### src/rtl/babysoc_pkg.sv
// Shared types and defaults for the babysoc DAC path.
// Holds the code type, pacer defaults and the slew helper.
package babysoc_pkg;

    localparam int DAC_W   = 10;
    localparam int DAC_MAX = (1 << DAC_W) - 1;

    typedef logic [DAC_W-1:0] dac_code_t;
    typedef logic [DAC_W:0]   dac_diff_t;

    localparam int DEF_DEPTH    = 8;
    localparam int DEF_DIV      = 16;
    localparam int DEF_MAX_STEP = 0;

    typedef enum logic {
        HOLD = 1'b0,
        SLEW = 1'b1
    } pacer_state_e;

    // One slew step from cur toward tgt; a zero step jumps straight there.
    function automatic dac_code_t step_toward(
        input dac_code_t cur,
        input dac_code_t tgt,
        input dac_diff_t max_step
    );
        dac_diff_t diff;
        dac_code_t nxt;
        if (tgt >= cur) begin
            diff = {1'b0, tgt} - {1'b0, cur};
        end else begin
            diff = {1'b0, cur} - {1'b0, tgt};
        end
        if (max_step == '0 || diff <= max_step) begin
            nxt = tgt;
        end else if (tgt > cur) begin
            nxt = cur + max_step[DAC_W-1:0];
        end else begin
            nxt = cur - max_step[DAC_W-1:0];
        end
        return nxt;
    endfunction

endpackage

### src/rtl/dac_sample_pacer_if.sv
// Bus between the rvmyth output side and the DAC pacer.
// master drives codes and flag clears; slave reports status.
interface dac_sample_pacer_if #(
    parameter int DEPTH = 8
);
    import babysoc_pkg::*;

    localparam int LW = $clog2(DEPTH) + 1;

    dac_code_t         core_out;
    logic              clr_flags;
    dac_code_t         dac_d;
    logic              sample_tick;
    logic [LW-1:0]     fifo_level;
    logic              overflow;
    logic              underflow;

    modport master (
        output core_out,
        output clr_flags,
        input  dac_d,
        input  sample_tick,
        input  fifo_level,
        input  overflow,
        input  underflow
    );

    modport slave (
        input  core_out,
        input  clr_flags,
        output dac_d,
        output sample_tick,
        output fifo_level,
        output overflow,
        output underflow
    );

endinterface

### src/rtl/pacer_fifo.sv
// Single-clock code FIFO with a separate up/down level counter.
// A push into a full FIFO with no pop is dropped and flagged on ovf_o.
module pacer_fifo
    import babysoc_pkg::*;
#(
    parameter  int DEPTH = DEF_DEPTH,
    localparam int AW    = $clog2(DEPTH),
    localparam int LW    = AW + 1
) (
    input  logic          clk,
    input  logic          reset,
    input  logic          push_i,
    input  logic          pop_i,
    input  dac_code_t     din_i,
    output dac_code_t     dout_o,
    output logic          full_o,
    output logic          empty_o,
    output logic          ovf_o,
    output logic [LW-1:0] level_o
);

    dac_code_t     mem_q [DEPTH];
    logic [AW-1:0] wr_q;
    logic [AW-1:0] rd_q;
    logic [LW-1:0] lvl_q;
    logic          do_push;
    logic          do_pop;

    assign full_o  = (lvl_q == LW'(DEPTH));
    assign empty_o = (lvl_q == '0);
    assign do_pop  = pop_i && !empty_o;
    assign do_push = push_i && (!full_o || do_pop);
    assign ovf_o   = push_i && full_o && !do_pop;
    assign dout_o  = mem_q[rd_q];
    assign level_o = lvl_q;

    // Storage array; contents are don't-care until written.
    always_ff @(posedge clk) begin
        if (do_push) begin
            mem_q[wr_q] <= din_i;
        end
    end

    // Pointers wrap naturally; level tracks occupancy.
    always_ff @(posedge clk) begin
        if (reset) begin
            wr_q  <= '0;
            rd_q  <= '0;
            lvl_q <= '0;
        end else begin
            if (do_push) begin
                wr_q <= wr_q + 1'b1;
            end
            if (do_pop) begin
                rd_q <= rd_q + 1'b1;
            end
            if (do_push && !do_pop) begin
                lvl_q <= lvl_q + 1'b1;
            end else if (do_pop && !do_push) begin
                lvl_q <= lvl_q - 1'b1;
            end
        end
    end

endmodule

### src/rtl/dac_sample_pacer.sv
// Paces rvmyth output codes onto the avsddac D input.
// Change-detect capture, fixed-rate ticks, optional slew, sticky flags.
module dac_sample_pacer
    import babysoc_pkg::*;
#(
    parameter int        DEPTH      = DEF_DEPTH,
    parameter int        DIV        = DEF_DIV,
    parameter int        MAX_STEP   = DEF_MAX_STEP,
    parameter dac_code_t RESET_CODE = '0
) (
    input logic               clk,
    input logic               reset,
    dac_sample_pacer_if.slave bus
);

    localparam int LW     = $clog2(DEPTH) + 1;
    localparam int CW     = (DIV > 1) ? $clog2(DIV) : 1;
    localparam int STEP_C = (MAX_STEP > DAC_MAX) ? DAC_MAX : MAX_STEP;
    localparam dac_diff_t STEP = dac_diff_t'(STEP_C);

    dac_code_t    prev_q;
    logic [CW-1:0] cnt_q, cnt_d;
    dac_code_t    code_q, code_d;
    dac_code_t    tgt_q, tgt_d;
    pacer_state_e state_q, state_d;
    logic         tick_q;
    logic         ovf_q, ovf_d;
    logic         unf_q, unf_d;

    logic          tick;
    logic          push;
    logic          pop;
    logic          unf_set;
    dac_code_t     fifo_dout;
    logic          fifo_empty;
    logic          fifo_full_unused;
    logic          fifo_ovf;
    logic [LW-1:0] level;

    assign push  = (bus.core_out != prev_q);
    assign tick  = (cnt_q == CW'(DIV - 1));
    assign cnt_d = tick ? '0 : cnt_q + 1'b1;

    pacer_fifo #(
        .DEPTH (DEPTH)
    ) u_fifo (
        .clk     (clk),
        .reset   (reset),
        .push_i  (push),
        .pop_i   (pop),
        .din_i   (bus.core_out),
        .dout_o  (fifo_dout),
        .full_o  (fifo_full_unused),
        .empty_o (fifo_empty),
        .ovf_o   (fifo_ovf),
        .level_o (level)
    );

    // Per-tick slew/pop decision and HOLD/SLEW next state.
    always_comb begin
        code_d  = code_q;
        tgt_d   = tgt_q;
        pop     = 1'b0;
        unf_set = 1'b0;
        if (tick) begin
            unique case (state_q)
                SLEW: begin
                    code_d = step_toward(code_q, tgt_q, STEP);
                end
                HOLD: begin
                    if (!fifo_empty) begin
                        pop    = 1'b1;
                        tgt_d  = fifo_dout;
                        code_d = step_toward(code_q, fifo_dout, STEP);
                    end else begin
                        unf_set = 1'b1;
                    end
                end
            endcase
        end
        state_d = (code_d == tgt_d) ? HOLD : SLEW;
    end

    // Sticky flags: a set in the same cycle as a clear wins.
    always_comb begin
        ovf_d = ovf_q;
        unf_d = unf_q;
        if (bus.clr_flags) begin
            ovf_d = 1'b0;
            unf_d = 1'b0;
        end
        if (fifo_ovf) begin
            ovf_d = 1'b1;
        end
        if (unf_set) begin
            unf_d = 1'b1;
        end
    end

    // State registers; reset discards everything in flight.
    always_ff @(posedge clk) begin
        if (reset) begin
            prev_q  <= RESET_CODE;
            cnt_q   <= '0;
            code_q  <= RESET_CODE;
            tgt_q   <= RESET_CODE;
            state_q <= HOLD;
            tick_q  <= 1'b0;
            ovf_q   <= 1'b0;
            unf_q   <= 1'b0;
        end else begin
            prev_q  <= bus.core_out;
            cnt_q   <= cnt_d;
            code_q  <= code_d;
            tgt_q   <= tgt_d;
            state_q <= state_d;
            tick_q  <= tick;
            ovf_q   <= ovf_d;
            unf_q   <= unf_d;
        end
    end

    assign bus.dac_d       = code_q;
    assign bus.sample_tick = tick_q;
    assign bus.fifo_level  = level;
    assign bus.overflow    = ovf_q;
    assign bus.underflow   = unf_q;

endmodule

### src/flat_wrapper.sv
// flat-port wrapper written by rule: the top's interface ports become plain ports
module dac_sample_pacer_flat import babysoc_pkg::*;
#(
    parameter int        DEPTH      = DEF_DEPTH,
    parameter int        DIV        = DEF_DIV,
    parameter int        MAX_STEP   = DEF_MAX_STEP,
    parameter dac_code_t RESET_CODE = '0
)
  (clk, reset, bus_core_out, bus_clr_flags, bus_dac_d, bus_sample_tick, bus_fifo_level, bus_overflow, bus_underflow);
  dac_sample_pacer_if #(.DEPTH(DEPTH)) bus_i ();
  input logic clk;
  input logic reset;
  input wire logic [$bits(bus_i.core_out)-1:0] bus_core_out;
  input wire logic [$bits(bus_i.clr_flags)-1:0] bus_clr_flags;
  output wire logic [$bits(bus_i.dac_d)-1:0] bus_dac_d;
  output wire logic [$bits(bus_i.sample_tick)-1:0] bus_sample_tick;
  output wire logic [$bits(bus_i.fifo_level)-1:0] bus_fifo_level;
  output wire logic [$bits(bus_i.overflow)-1:0] bus_overflow;
  output wire logic [$bits(bus_i.underflow)-1:0] bus_underflow;
  assign bus_i.core_out = bus_core_out;
  assign bus_i.clr_flags = bus_clr_flags;
  assign bus_dac_d = bus_i.dac_d;
  assign bus_sample_tick = bus_i.sample_tick;
  assign bus_fifo_level = bus_i.fifo_level;
  assign bus_overflow = bus_i.overflow;
  assign bus_underflow = bus_i.underflow;
  dac_sample_pacer #(.DEPTH(DEPTH), .DIV(DIV), .MAX_STEP(MAX_STEP), .RESET_CODE(RESET_CODE)) u_core (.clk(clk), .reset(reset), .bus(bus_i));
endmodule
### config.mk
export PLATFORM = asap7
export DESIGN_NAME = dac_sample_pacer_flat
export DESIGN_NICKNAME = d
export VERILOG_FILES = /design/src/rtl/babysoc_pkg.sv /design/src/rtl/dac_sample_pacer_if.sv /design/src/rtl/pacer_fifo.sv /design/src/rtl/dac_sample_pacer.sv /design/src/flat_wrapper.sv
export SDC_FILE = /design/constraint.sdc
export NUM_CORES = 1
export LEC_CHECK = 0
export BUFFER_PORTS_ARGS = -buffer_cell BUFx2_ASAP7_75t_R
export CAP_MARGIN = 10
export CORE_UTILIZATION = 30
export CORNER = WC
export DETAILED_ROUTE_END_ITERATION = 10
export PLACE_DENSITY = 0.55
export RECOVER_POWER = 100
export SLEW_MARGIN = 15
export SYNTH_ARGS = -nofsm -noshare
export SYNTH_HDL_FRONTEND = slang
export SYNTH_SLANG_ARGS = --single-unit
export TNS_END_PERCENT = 50
### constraint.sdc
# times in ps, capacitances in fF
create_clock -name clk -period 930 [get_ports clk]
set_input_delay 279 -clock clk [delete_from_list [all_inputs] [get_ports clk]]
set_output_delay 279 -clock clk [all_outputs]
set_load 5 [all_outputs]
Word level (Yosys, flattened, before mapping)
Memory sizes are Yosys's and may differ from the RTL's. A register that Yosys moved wholly into a read port is not among the register bits.
Index checks and enable logic that the tools add are counted.
{"block": "classes", "n_eq_ne": 4, "n_addsub": 5, "reduce_logical": 16, "n_mux": 22, "n_bitwise": 1}
{"op": "two-way mux 10 bit", "count": 5}
{"op": "one-hot mux 10 bit (2 select lines)", "count": 1}
{"op": "two-way mux 1 bit", "count": 12}
{"op": "equality test 10 bit", "count": 1}
{"op": "!= test 10 bit", "count": 1}
{"op": "adder 4 x 1 -> 4 bit (second input constant)", "count": 2}
{"op": "equality test 4 bit (second input constant)", "count": 2}
{"op": "two-way mux 4 bit", "count": 2}
{"op": "adder 3 x 1 -> 3 bit (second input constant)", "count": 2}
{"op": "logical AND 1 bit", "count": 6}
{"op": "two-way mux 3 bit", "count": 2}
{"op": "nonzero test 2 bit", "count": 3}
{"op": "zero test 1 bit", "count": 4}
{"op": "zero test 4 bit", "count": 1}
{"op": "subtractor 4 x 1 -> 4 bit (second input constant)", "count": 1}
{"op": "OR reduction 2 bit", "count": 1}
{"op": "logical OR 1 bit", "count": 1}
{"op": "inverter 1 bit", "count": 1}
{"block": "word_totals", "inputBits": 13, "ramBits": 80, "regBits": 48, "n_memories": 1, "out_inout_bits": 17, "wordCells": 60}
{"name": "u_core.u_fifo.mem_q", "words": 8, "width": 10, "read_ports": 1, "rd_ports_with_merged_regs": 1, "write_ports": 1, "line": "pacer_fifo.sv:22", "source": "dac_code_t mem_q [DEPTH];"}

Logic depth before layout (Yosys ltp)
Gate-level depths: netlist (run 1).
{"block": "logic_depth", "depth_word": 11, "depth_mapped": 11, "ltp_nobuf": 10}

By module
A second synthesis (run 1) with hierarchy kept.
{"block": "unflattened", "cells_unflattened": 731, "hier_area_um2": 93.108}
{"mod": "pacer_fifo", "seq_area_each_um2": 27.119, "area_each_um2": 66.616, "cells_each": 543, "n_inst": 1}
{"mod": "dac_sample_pacer", "seq_area_each_um2": 11.081, "area_each_um2": 26.492, "cells_each": 188, "n_inst": 1}

Worst setup path after synthesis (run 1)
Ideal clock, no wire load.
{"block": "synth_timing", "path_kind": "input to register", "startpoint": "input port bus_core_out[9]", "endpoint": "register u_core.u_fifo.lvl_q[2], in the netlist u_core.u_fifo.level_o[2]", "cell_stages": 11, "setup_ps": 28.3, "path_buffers": 1, "t_arrival_ps": 721.2, "t_required_ps": 901.7, "setup_slack_ps": 180.5, "cell_sequence": "BUFx3 XOR2x2 AND4x1 AND4x2 OR3x1 INVx2 FAx1 INVx1 AND3x1 AOI211x1 OA21x2"}
{"block": "synth_between", "elab_chain_cells": 5, "word_cells_on_any_way": 7, "classes_between": "eq/ne: 1; mux: 1; reduce/logical: 5"}
{"element": "from (decl)", "line": "flat_wrapper.sv:13", "source": "input wire logic [$bits(bus_i.core_out)-1:0] bus_core_out;"}
{"element": "!= test 10 bit (*)", "line": "dac_sample_pacer.sv:40", "source": "assign push = (bus.core_out != prev_q);"}
{"element": "logical AND 1 bit (*)", "line": "pacer_fifo.sv:32", "source": "assign do_push = push_i && (!full_o || do_pop);"}
{"element": "zero test 1 bit", "line": "pacer_fifo.sv:59", "source": "end else if (do_pop && !do_push) begin"}
{"element": "logical AND 1 bit", "line": "pacer_fifo.sv:59"}
{"element": "nonzero test 2 bit (no source line)"}
{"element": "to (signal assigned)", "line": "pacer_fifo.sv:58", "source": "lvl_q <= lvl_q + 1'b1;"}
{"element": "to (signal assigned)", "line": "pacer_fifo.sv:60", "source": "lvl_q <= lvl_q - 1'b1;"}
{"element": "to (decl)", "line": "pacer_fifo.sv:25", "source": "logic [LW-1:0] lvl_q;"}
Every way passes the cells marked *; elsewhere a longest branch is shown, timed or not.
A chain may end at the register's enable or synchronous reset.

==> results of run 1 <==
metal layers:
layer | vias up | GRT usage (%) | routed length, um | part of all wire (%)
M2 | 3053 | 14.4 | 775 | 46
M4 | 22 | 1.75 | 114 | 6.7
M3 | 263 | 11.1 | 785 | 46
M6 | 0 | 0 | 0 | 0
M7 | - | 0 | 0 | 0
M1 | 2205 | - | - | -
M5 | 0 | 1.29 | 22 | 1.3
flip-flops by register name, indices dropped and copies added, names as in the netlist, named ones only:
signal                  count
u_core.u_fifo.mem_q        80
u_core.u_fifo.rd_q          3
u_core.u_fifo.wr_q          3
u_core.cnt_q                4
u_core.tgt_q               10
u_core.state_q              1
u_core.bus.sample_tick      1
u_core.u_fifo.level_o       4
u_core.bus.underflow        1
u_core.bus.overflow         1
u_core.prev_q              10
u_core.bus.dac_d           10
worst max-delay path, cell delays in order (launching register included):
cell	delay (ps)
DFFHQNx1	254
INVx1	191
BUFx5	111
NAND2x1	32
AO33x2	47
OA21x2	41
AO21x1	28
AND2x2	29
worst max-delay path by stage:
stage | to | slack, ps | cells after the start
3_3_place_gp | u_core.u_fifo.level_o[2] | 107 | 11
3_5_place_dp | u_core.u_fifo.level_o[2] | 99 | 11
2_1_floorplan | u_core.u_fifo.level_o[2] | 180 | 11
6_report | u_core.tgt_q[3] | 152 | 7
4_1_cts | u_core.u_fifo.level_o[2] | 224 | 11
5_1_grt | u_core.tgt_q[3] | 124 | 7
layout make-up:
class                           count  area [um2]
Clock inverter                     10        1.21
Clock buffer                       22        4.68
Sequential cell                   131        38.2
Fill cell                        1295         189
Timing Repair Buffer               39        2.89
Tap cell                          124        3.62
Inverter                           42        1.84
Multi-Input combinational cell    427        43.1
Yosys cell counts, types with 4 or more instances:
master	count
INVx1	41
BUFx2	24
OAI21x1	6
DFFHQNx1	131
AND3x1	12
AND2x2	28
BUFx3	16
BUFx6f	6
AOI21x1	7
AO33x2	14
OA211x2	9
XOR2x2	12
OR5x1	6
OA21x2	106
NOR2x1	7
AO21x1	11
OAI22x1	13
OR3x1	12
AND4x1	6
NAND2x1	156
OR4x1	4
through the flow:
stage	util, %	area, um2	std cells	power [mW]	setup slack [ps]
floorplan	-	87.2	646	0.287	180
global placement	31.5	89.8	763	0.292	107
detailed placement	31.5	89.8	763	0.293	99.1
CTS	33.6	95.6	795	0.438	224
global route	33.6	95.5	795	0.449	124
finish	33.6	95.5	795	0.436	152
report_power, final:
group	switching (mW)	internal, mW	total, mW	leakage [nW]
Combinational	0.0281	0.0528	0.0815	640
Clock	0.0585	0.0879	0.147	114
Sequential	0.0245	0.183	0.208	393
Total	0.111	0.324	0.436	1150
cell usage in the layout (no fill, tap or decap), types with 4 or more instances in the layout:
master and n:
NOR2x1 7, BUFx2 38, NAND2x1 156, INVx6 4, OR4x1 4, OR5x1 6
OAI21x1 6, OAI22x1 13, AND4x1 7, XOR2x2 12, AND3x1 12, OA211x2 9
DFFHQNx1 131, AND2x2 28, BUFx10 17, OA21x2 106, AO33x2 14, OR3x1 12
INVx1 42, AO21x1 11, AOI21x1 7
logic make-up after synthesis:
kind of cell               count (synthesis)  synth area share [%]
AOI/OAI and AO/OA                        175                  22.4
xor gates and xnor gates                  13                  2.39
adders and majority gates                  1                 0.234
buffers and inverters                     88                  6.74
DFF                                      131                  43.8
and+or+nand+nor                          238                  24.4
==> run metrics, run 1 <==
Ys Warns 1; Synth Flop Type DFFHQNx1; GR Overflow Total 0; Final setup viols 0; Yosys cell types 35; Root Driver BUFx4; detailed placement HPWL 1110 um; clock sinks 131; Worst-path clk slew 23 ps; Worst EP required 1029 ps; unrepaired setup endpoints after global routing no; Mean Syn Cell Area 0.135 um2; H-tree depth 4; min-delay src u_core.u_fifo.mem_q[7][0]; Rows 62; DR pass1 iterations 4; startpoint types flop; I/O Buffers 29; GRT Overall Usage 5.83%; DRT Wirelength 1700 um; area fraction of the dominant cell type after synthesis 43.8%; Starting Density a little under a third; Leak ~1100 nW; Post-DRT Antenna Nets 0; # hold bufs at CTS 0; clk buf depth 2; hold_ws 97.8 ps; FFs w/ async S/R, synth 0%; R2R setup slack between 150 and 200 ps; RD Place Congestion slightly above 0.5; Num CTS Buffers 17; syn nets 660; worst r2r dst u_core.tgt_q[3]; Iter 0 DRT Violations 112; Max Cap Viol 0; worst vdd ir 1.29 mV; DRC errors left 0; layout cell share with drive strength beyond 1 a little over a third; Min Clock Period, post-route between 700 and 800 ps; Worst-Skew Late Latency 124 ps; Clock Skew 8.81 ps; Area Overhead vs Synth 9.56%; Max transition margin -49.1%; r2r worst-path depth 7; setup TNS 0 ps; Worst Hold End u_core.u_fifo.mem_q[7][0]; ant diodes 0; die height about 19 um; fin crit share 83.7%; Seq/Total Area, Yosys 43.8%; Via Count 5543; Top-Level Pins 30; core box area 285 um2; Die Area around 360 um2; area leader, netlist DFFHQNx1; drt wl/cell about 2.1 um; Crit. End Element flop; measured slew at the worst slew-check pin 477 ps; post-CTS sizing 0; Post-Syn Instances 646; largest net degree at the start of global routing 47; vias in the first global route 5175; fin nets 672; Die Span X 19.0 um; top post-synthesis cells by area DFFHQNx1 (44%), NAND2x1 (16%), OA21x2 (12%), AND2x2 (2.8%), AO33x2 (2.3%); Hold Path Stages 2; postcts setup bufs 0; max-slew violation count 77; failing checks max-slew violations; first-pass GRT wire length about 2700 um; synthesized area 87.2 um2; Worst Path Max Fanout 29; status finished with violations; Via density roughly 7; CP arrival 877 ps; Seq cells post-synth 131; power per cell area ~4600 nW/um2; Max Freq 1280 MHz; Hold Path Class reg2reg; CTS tree built; Setup CP Type reg2reg; endpoints failing hold 0
(Power assumes the default switching activity.)
==> run 2, diff against run 1 <==
PLACE_DENSITY = 0.57   (was 0.55)
clock period = 660 ps   (was 930 ps; I/O delays follow)
==> run 2 against run 1 <==
Against the previous run: the run now ends clean; sequential power is 40% higher; die area unchanged; highest routed layer unchanged; critical endpoint is now u_core.u_fifo.mem_q[3][5]; routed wire length decreased by 1.8%.
==> run metrics, run 2 (synthesis results as in run 1) <==
ant diodes 0; clock sinks 131; post-CTS sizing 0; design area 96.9 um2; max-slew violation count 0; I/O Buffers 29; DR pass1 iterations 4; Min Clock Period, post-route 582 ps; DRC errors left 0; CTS tree built; Max transition margin 8.47%; Via Count 5525; H-tree depth 4; Starting Density between 30% and 40%; Die Area 363 um2; drt wl/cell about 2.1 um; Setup CP Type in2reg; status finished clean; Rows 62; dominant cell type by count on the critical path BUFx2; # hold bufs at CTS 0; Placement Cell Area 91.4 um2; core box area around 280 um2; Worst path slowest cell BUFx2; Area Overhead vs Synth 11.1%; Crit. End Element flop; Num CTS Buffers 17; worst vdd ir 2.33 mV; Die Span X 19.0 um; fin crit share between 80 and 90%; most frequent cells in the layout NAND2x1 (156), DFFHQNx1 (130), OA21x2 (106); Root Driver BUFx4; Worst-path clk slew around 22 ps; critical path's largest stage delay 88 ps; CP arrival 674 ps; Worst Path Max Fanout 21; endpoints failing hold 0; crit-path cells BUFx2, XOR2x2, AND4x1, AND4x2, BUFx2, OR5x1, BUFx2, OA21x2; GRT Overall Usage 5.71%; largest reg by FF count u_core.u_fifo.mem_q; measured slew at the worst slew-check pin between 200 and 300 ps; startpoint types input pin; Leak 1180 nW; RD Place Congestion 0.531; fill cell count 1363; GR Overflow Total 0; Top-Level Pins 30; Via density 6.80; power per cell area 6420 nW/um2; unrepaired setup endpoints after global routing no; die height approximately 19 um; setup TNS 0 ps; Max Freq 1720 MHz; Hold Path Class reg2reg; Post-DRT Antenna Nets 0; largest net degree at the start of global routing between 40 and 50; DRT Wirelength 1670 um; vias in the first global route 4919; Max Cap Viol 0; postcts setup bufs 0; commonest non-fill, non-tap cell in the layout NAND2x1; Clock Skew 9.03 ps; Iter 0 DRT Violations 84; layout cell share with drive strength beyond 1 38.7%; Final setup viols 0; clk buf depth 2; Worst-Skew Late Latency 123 ps; first-pass GRT wire length about 2600 um; fin nets 690; Largest register FFs 80; Worst EP required 752 ps; detailed placement HPWL 1100 um
==> run 2: cell types whose count changed in the layout (fill, tap and decap cells not counted), sizes merged <==
cell	previous run	this run
BUF	61	81
INV	51	49
CKINVDC	1	0
==> run 2: routing by layer <==
| layer | global-route usage (%) | vias to the layer above | wire length (um) |
|---|---|---|---|
| M1 | - | 2240 | - |
| M2 | 14.4 | 3077 | 788 |
| M3 | 10.4 | 181 | 749 |
| M4 | 1.68 | 27 | 90 |
| M5 | 1.60 | 0 | 40 |
| M6 | 0 | 0 | 0 |
| M7 | 0 | - | 0 |
==> run 2: worst max-delay path: cells and delay by family <==
kind	cells	cell delay (ps)
buf+inv	3	180
simple gates	3	174
compound gates	1	61
xor+xnor	1	48
==> run 2: metrics by stage <==
| step | hold WS [ps] | worst slack [ps] | cells | power [mW] | util (%) |
|---|---|---|---|---|---|
| 6_report | 96.1 | 77.7 | 812 | 0.622 | 34.0 |
| 5_1_grt | 99.5 | 74.6 | 812 | 0.640 | 34.0 |
| 4_1_cts | 96.3 | 118 | 812 | 0.626 | 34.2 |
| 3_3_place_gp | 95.7 | 12.8 | 781 | 0.415 | 32.1 |
| 2_1_floorplan | 93.8 | 0.217 | 646 | 0.404 | - |
| 3_5_place_dp | 96.8 | 9.27 | 781 | 0.415 | 32.1 |
==> run 2: path summary, 6_finish.rpt <==
check,start,endpoint,slack (ps),cells past startpoint
worst max-delay path,bus_core_out[2],u_core.u_fifo.mem_q[3][5],78,8
worst min-delay path,u_core.u_fifo.rd_q[1],flop,96,2
worst max register to register,u_core.prev_q[2],u_core.u_fifo.mem_q[3][5],99,7
worst min register to register,u_core.u_fifo.rd_q[1],flop,96,2
==> run 2: layout make-up <==
type	instances	area, um2	share of cell area [%]
repair buffers	57	4.20	4.33
clock buffers	24	5.23	5.40
inverters	42	1.85	1.91
clock inverters	7	0.656	0.677
well taps	124	3.62	3.73
flip-flops and latches	131	38.2	39.4
multi-input cells	427	43.1	44.5
==> run 2: report_power, final <==
group	leakage (nW)	total (mW)	internal [mW]	switching (mW)
logic	664	0.116	0.0752	0.0402
clock network	121	0.214	0.136	0.0778
registers	394	0.292	0.258	0.0334
total	1180	0.622	0.469	0.151
==> run 3, diff against run 2 <==
ABC_AREA = 1   (was unset)
PLACE_DENSITY = 0.56   (was 0.57)
==> run 3 against run 2 <==
Against the previous run: the flow now finishes with violations (max-slew violations); non-clock buffer count is 12 higher; area after synthesis increased by 21%; first-iteration DRC count shrank 20%; global-route usage up 0.69 points; die area increased by 18%; combinational power increased by 3%; worst setup slack worse by 21 ps; critical endpoint is now u_core.u_fifo.mem_q[4][6]; largest cell class unchanged; largest power group unchanged.
==> run metrics, run 3 <==
status finished with violations; failing checks max-slew violations; worst vdd ir 1.62 mV; Worst Path Max Fanout 8; Max transition margin -20.4%; clock share of power 36.0%; Int Power approximately 0.44 mW; area leader, netlist DFFHQNx1; Post-Syn Instances 834; power per cell area 5220 nW/um2; unrepaired setup endpoints after global routing no; Setup CP Type reg2reg; detailed placement HPWL 1590 um; critical path depth 12; Iter 0 DRT Violations 67; fill cell count roughly 1.7k; GR Overflow Total 0; final worst setup slack 57.1 ps; H-tree depth 4; CP delay by family, top simple AND/OR/NAND/NOR gates; critical path's largest stage delay 116 ps; Top-Level Pins 30; min-delay src u_core.u_fifo.mem_q[0][7]; ant diodes 0; switch share 27.7%; fin nets 887; CP arrival 715 ps; Hold Path Class reg2reg; hold_ws 96.1 ps; top post-synthesis cells by area DFFHQNx1 (36%), NAND2x1 (12%), AOI21x1 (6.0%), NOR2x1 (5.7%), OAI21x1 (5.7%); Leak 1390 nW; grt M4 use under 10%; drt wl/cell 2.17 um; Die Area 429 um2; footprint of the multi-input gates 57.8 um2; max-slew violation count 33; # hold bufs at CTS 0; commonest non-fill, non-tap cell in the layout NAND2x1; Max Cap Viol 0; core box area 348 um2; setup TNS 0 ps; Via Count 6894; Post-DRT Antenna Nets 0; Worst-path clk slew 24 ps; P_sw about 0.17 mW; die height 20.7 um; area fraction of the dominant cell type after synthesis about 36%; grt peak-use layer M2; DR pass1 iterations 4; leading cell types by count after synthesis NAND2x1 (140), DFFHQNx1 (131), INVx1 (90), NOR2x1 (69); R2R setup slack about 57 ps; wire length on M4 around 120 um; M2 usage about 16%; Yosys cell types 33; Worst Hold End u_core.u_fifo.mem_q[0][7]; largest reg by FF count u_core.u_fifo.mem_q; startpoint types flop; Final setup viols 0; vias in the first global route 6154; first-pass GRT wire length roughly 3400 um; DRT Wirelength about 2200 um; worst r2r dst u_core.u_fifo.mem_q[4][6]; largest net degree at the start of global routing 48; DR WL M3 1020 um; Reg power frac 44.2%; Via density 6.73; Seq/Total Area, Yosys 36.3%; post-CTS sizing 0; Clock Skew 9.59 ps; WL M2 about 1000 um; FF-to-FF Start u_core.u_fifo.level_o[0]; Synth Flop Type DFFHQNx1; Seq cells post-synth 131; Min Clock Period, post-route 603 ps; DRC errors left 0; endpoints failing hold 0; CTS tree built; clk buf depth 2; Area Overhead vs Synth 10.1%; Max Freq 1660 MHz; synthesized area 105 um2; GRT Overall Usage 6.40%; I/O Buffers 29; Worst path slowest cell DFFHQNx1; Crit path buffers/inverters 3; dominant cell type by count on the critical path NAND2x2; measured slew at the worst slew-check pin 385 ps; FFs w/ async S/R, synth 0%; Crit. End Element flop; Worst EP required 772 ps; Ys Warns 1; clock sinks 131; M3 usage 12.0%; Mean Syn Cell Area 0.126 um2; fin crit share between 90% and 100%; Logic pwr share 19.8%; Hold Path Stages 2; Rows a little under 70; Num CTS Buffers 17; crit-path cells NAND2x2, NOR2x1, NOR2x2, NAND2x2, AND3x1, AOI21x1, BUFx2, INVx1, OR3x1, BUFx2, NAND2x2, OAI21x1; most frequent cells in the layout NAND2x1 (151), DFFHQNx1 (130), INVx1 (90); Largest register FFs 80; syn nets 848; most numerous cell in the Yosys netlist NAND2x1; Starting Density between 30 and 40%; Worst-Skew Late Latency 126 ps; register area 38.2 um2; RD Place Congestion 0.556; r2r worst-path depth 12; layout cell share with drive strength beyond 1 24.3%; postcts setup bufs 0; Die Span X 20.7 um; Root Driver BUFx4; placement-stage worst setup slack 14.8 ps
run 3: cell types whose count changed after synthesis, moves of 14 or more:
cell     delta
AOI21x1    +47
AO21x1     +24
OA21x2     -52
OAI21x1    +45
NAND2x1    -16
NOR2x1     +62
AO33x2     -14
INVx1      +49
NAND2x2    +26
run 3: cell type report:
cell class | instances | area share [%]
Multi-Input combinational cell | 561 | 49.9
Clock buffer | 22 | 4.28
Timing Repair Buffer | 69 | 4.88
Inverter | 93 | 3.55
Clock inverter | 10 | 0.857
Sequential cell | 131 | 33.0
Tap cell | 138 | 3.48
run 3: cell families (layout without fill, tap and decap cells):
| family | count (synthesis) | after routing | share of synthesized area, % |
|---|---|---|---|
| compound gates | 211 | 211 | 22.4 |
| xor+xnor | 9 | 9 | 1.37 |
| fa+ha+maj | 1 | 1 | 0.194 |
| buf+inv | 142 | 194 | 7.84 |
| flops | 131 | 131 | 36.3 |
| simple gates | 340 | 340 | 31.9 |
run 3: worst reg2reg max path: stages, from the launching register on:
cell and delay [ps]:
DFFHQNx1 116, NAND2x2 40, NOR2x1 39, NOR2x2 26
NAND2x2 16, AND3x1 41, AOI21x1 48, BUFx2 66
INVx1 27, OR3x1 56, BUFx2 66, NAND2x2 33
OAI21x1 18
run 3: worst max path at each step:
stage                                   from                         to
global placement             bus_core_out[9]  u_core.u_fifo.mem_q[2][1]
CTS                 u_core.u_fifo.level_o[0]  u_core.u_fifo.mem_q[2][9]
detailed placement           bus_core_out[9]  u_core.u_fifo.mem_q[2][2]
floorplan                    bus_core_out[9]   u_core.u_fifo.level_o[2]
global route        u_core.u_fifo.level_o[0]  u_core.u_fifo.mem_q[4][7]
finish              u_core.u_fifo.level_o[0]  u_core.u_fifo.mem_q[4][6]
run 3: metal layers:
layer  up-vias  share of wire, %
M7           -                 0
M4          29               5.4
M2        3868                47
M6           0                 0
M5           0               1.4
M1        2760                 -
M3         237                46
run 3: power groups by stage:
stage | Combinational, mW | Sequential (mW) | Clock (mW)
final | 0.120 | 0.267 | 0.218
after global routing | 0.126 | 0.269 | 0.226
after CTS | 0.125 | 0.267 | 0.220
after detailed placement | 0.124 | 0.273 | 0
after global placement | 0.123 | 0.273 | 0
after floorplan | 0.113 | 0.270 | 0
run 3: stage by stage:
| stage | util [%] | power (mW) | instances | cell area (um2) |
|---|---|---|---|---|
| 6_report | 33.2 | 0.604 | 1024 | 116 |
| 5_1_grt | 33.2 | 0.621 | 1024 | 116 |
| 4_1_cts | 33.6 | 0.612 | 1024 | 117 |
| 3_5_place_dp | 31.9 | 0.397 | 992 | 111 |
| 3_3_place_gp | 31.9 | 0.396 | 992 | 111 |
| 2_1_floorplan | - | 0.384 | 834 | 105 |
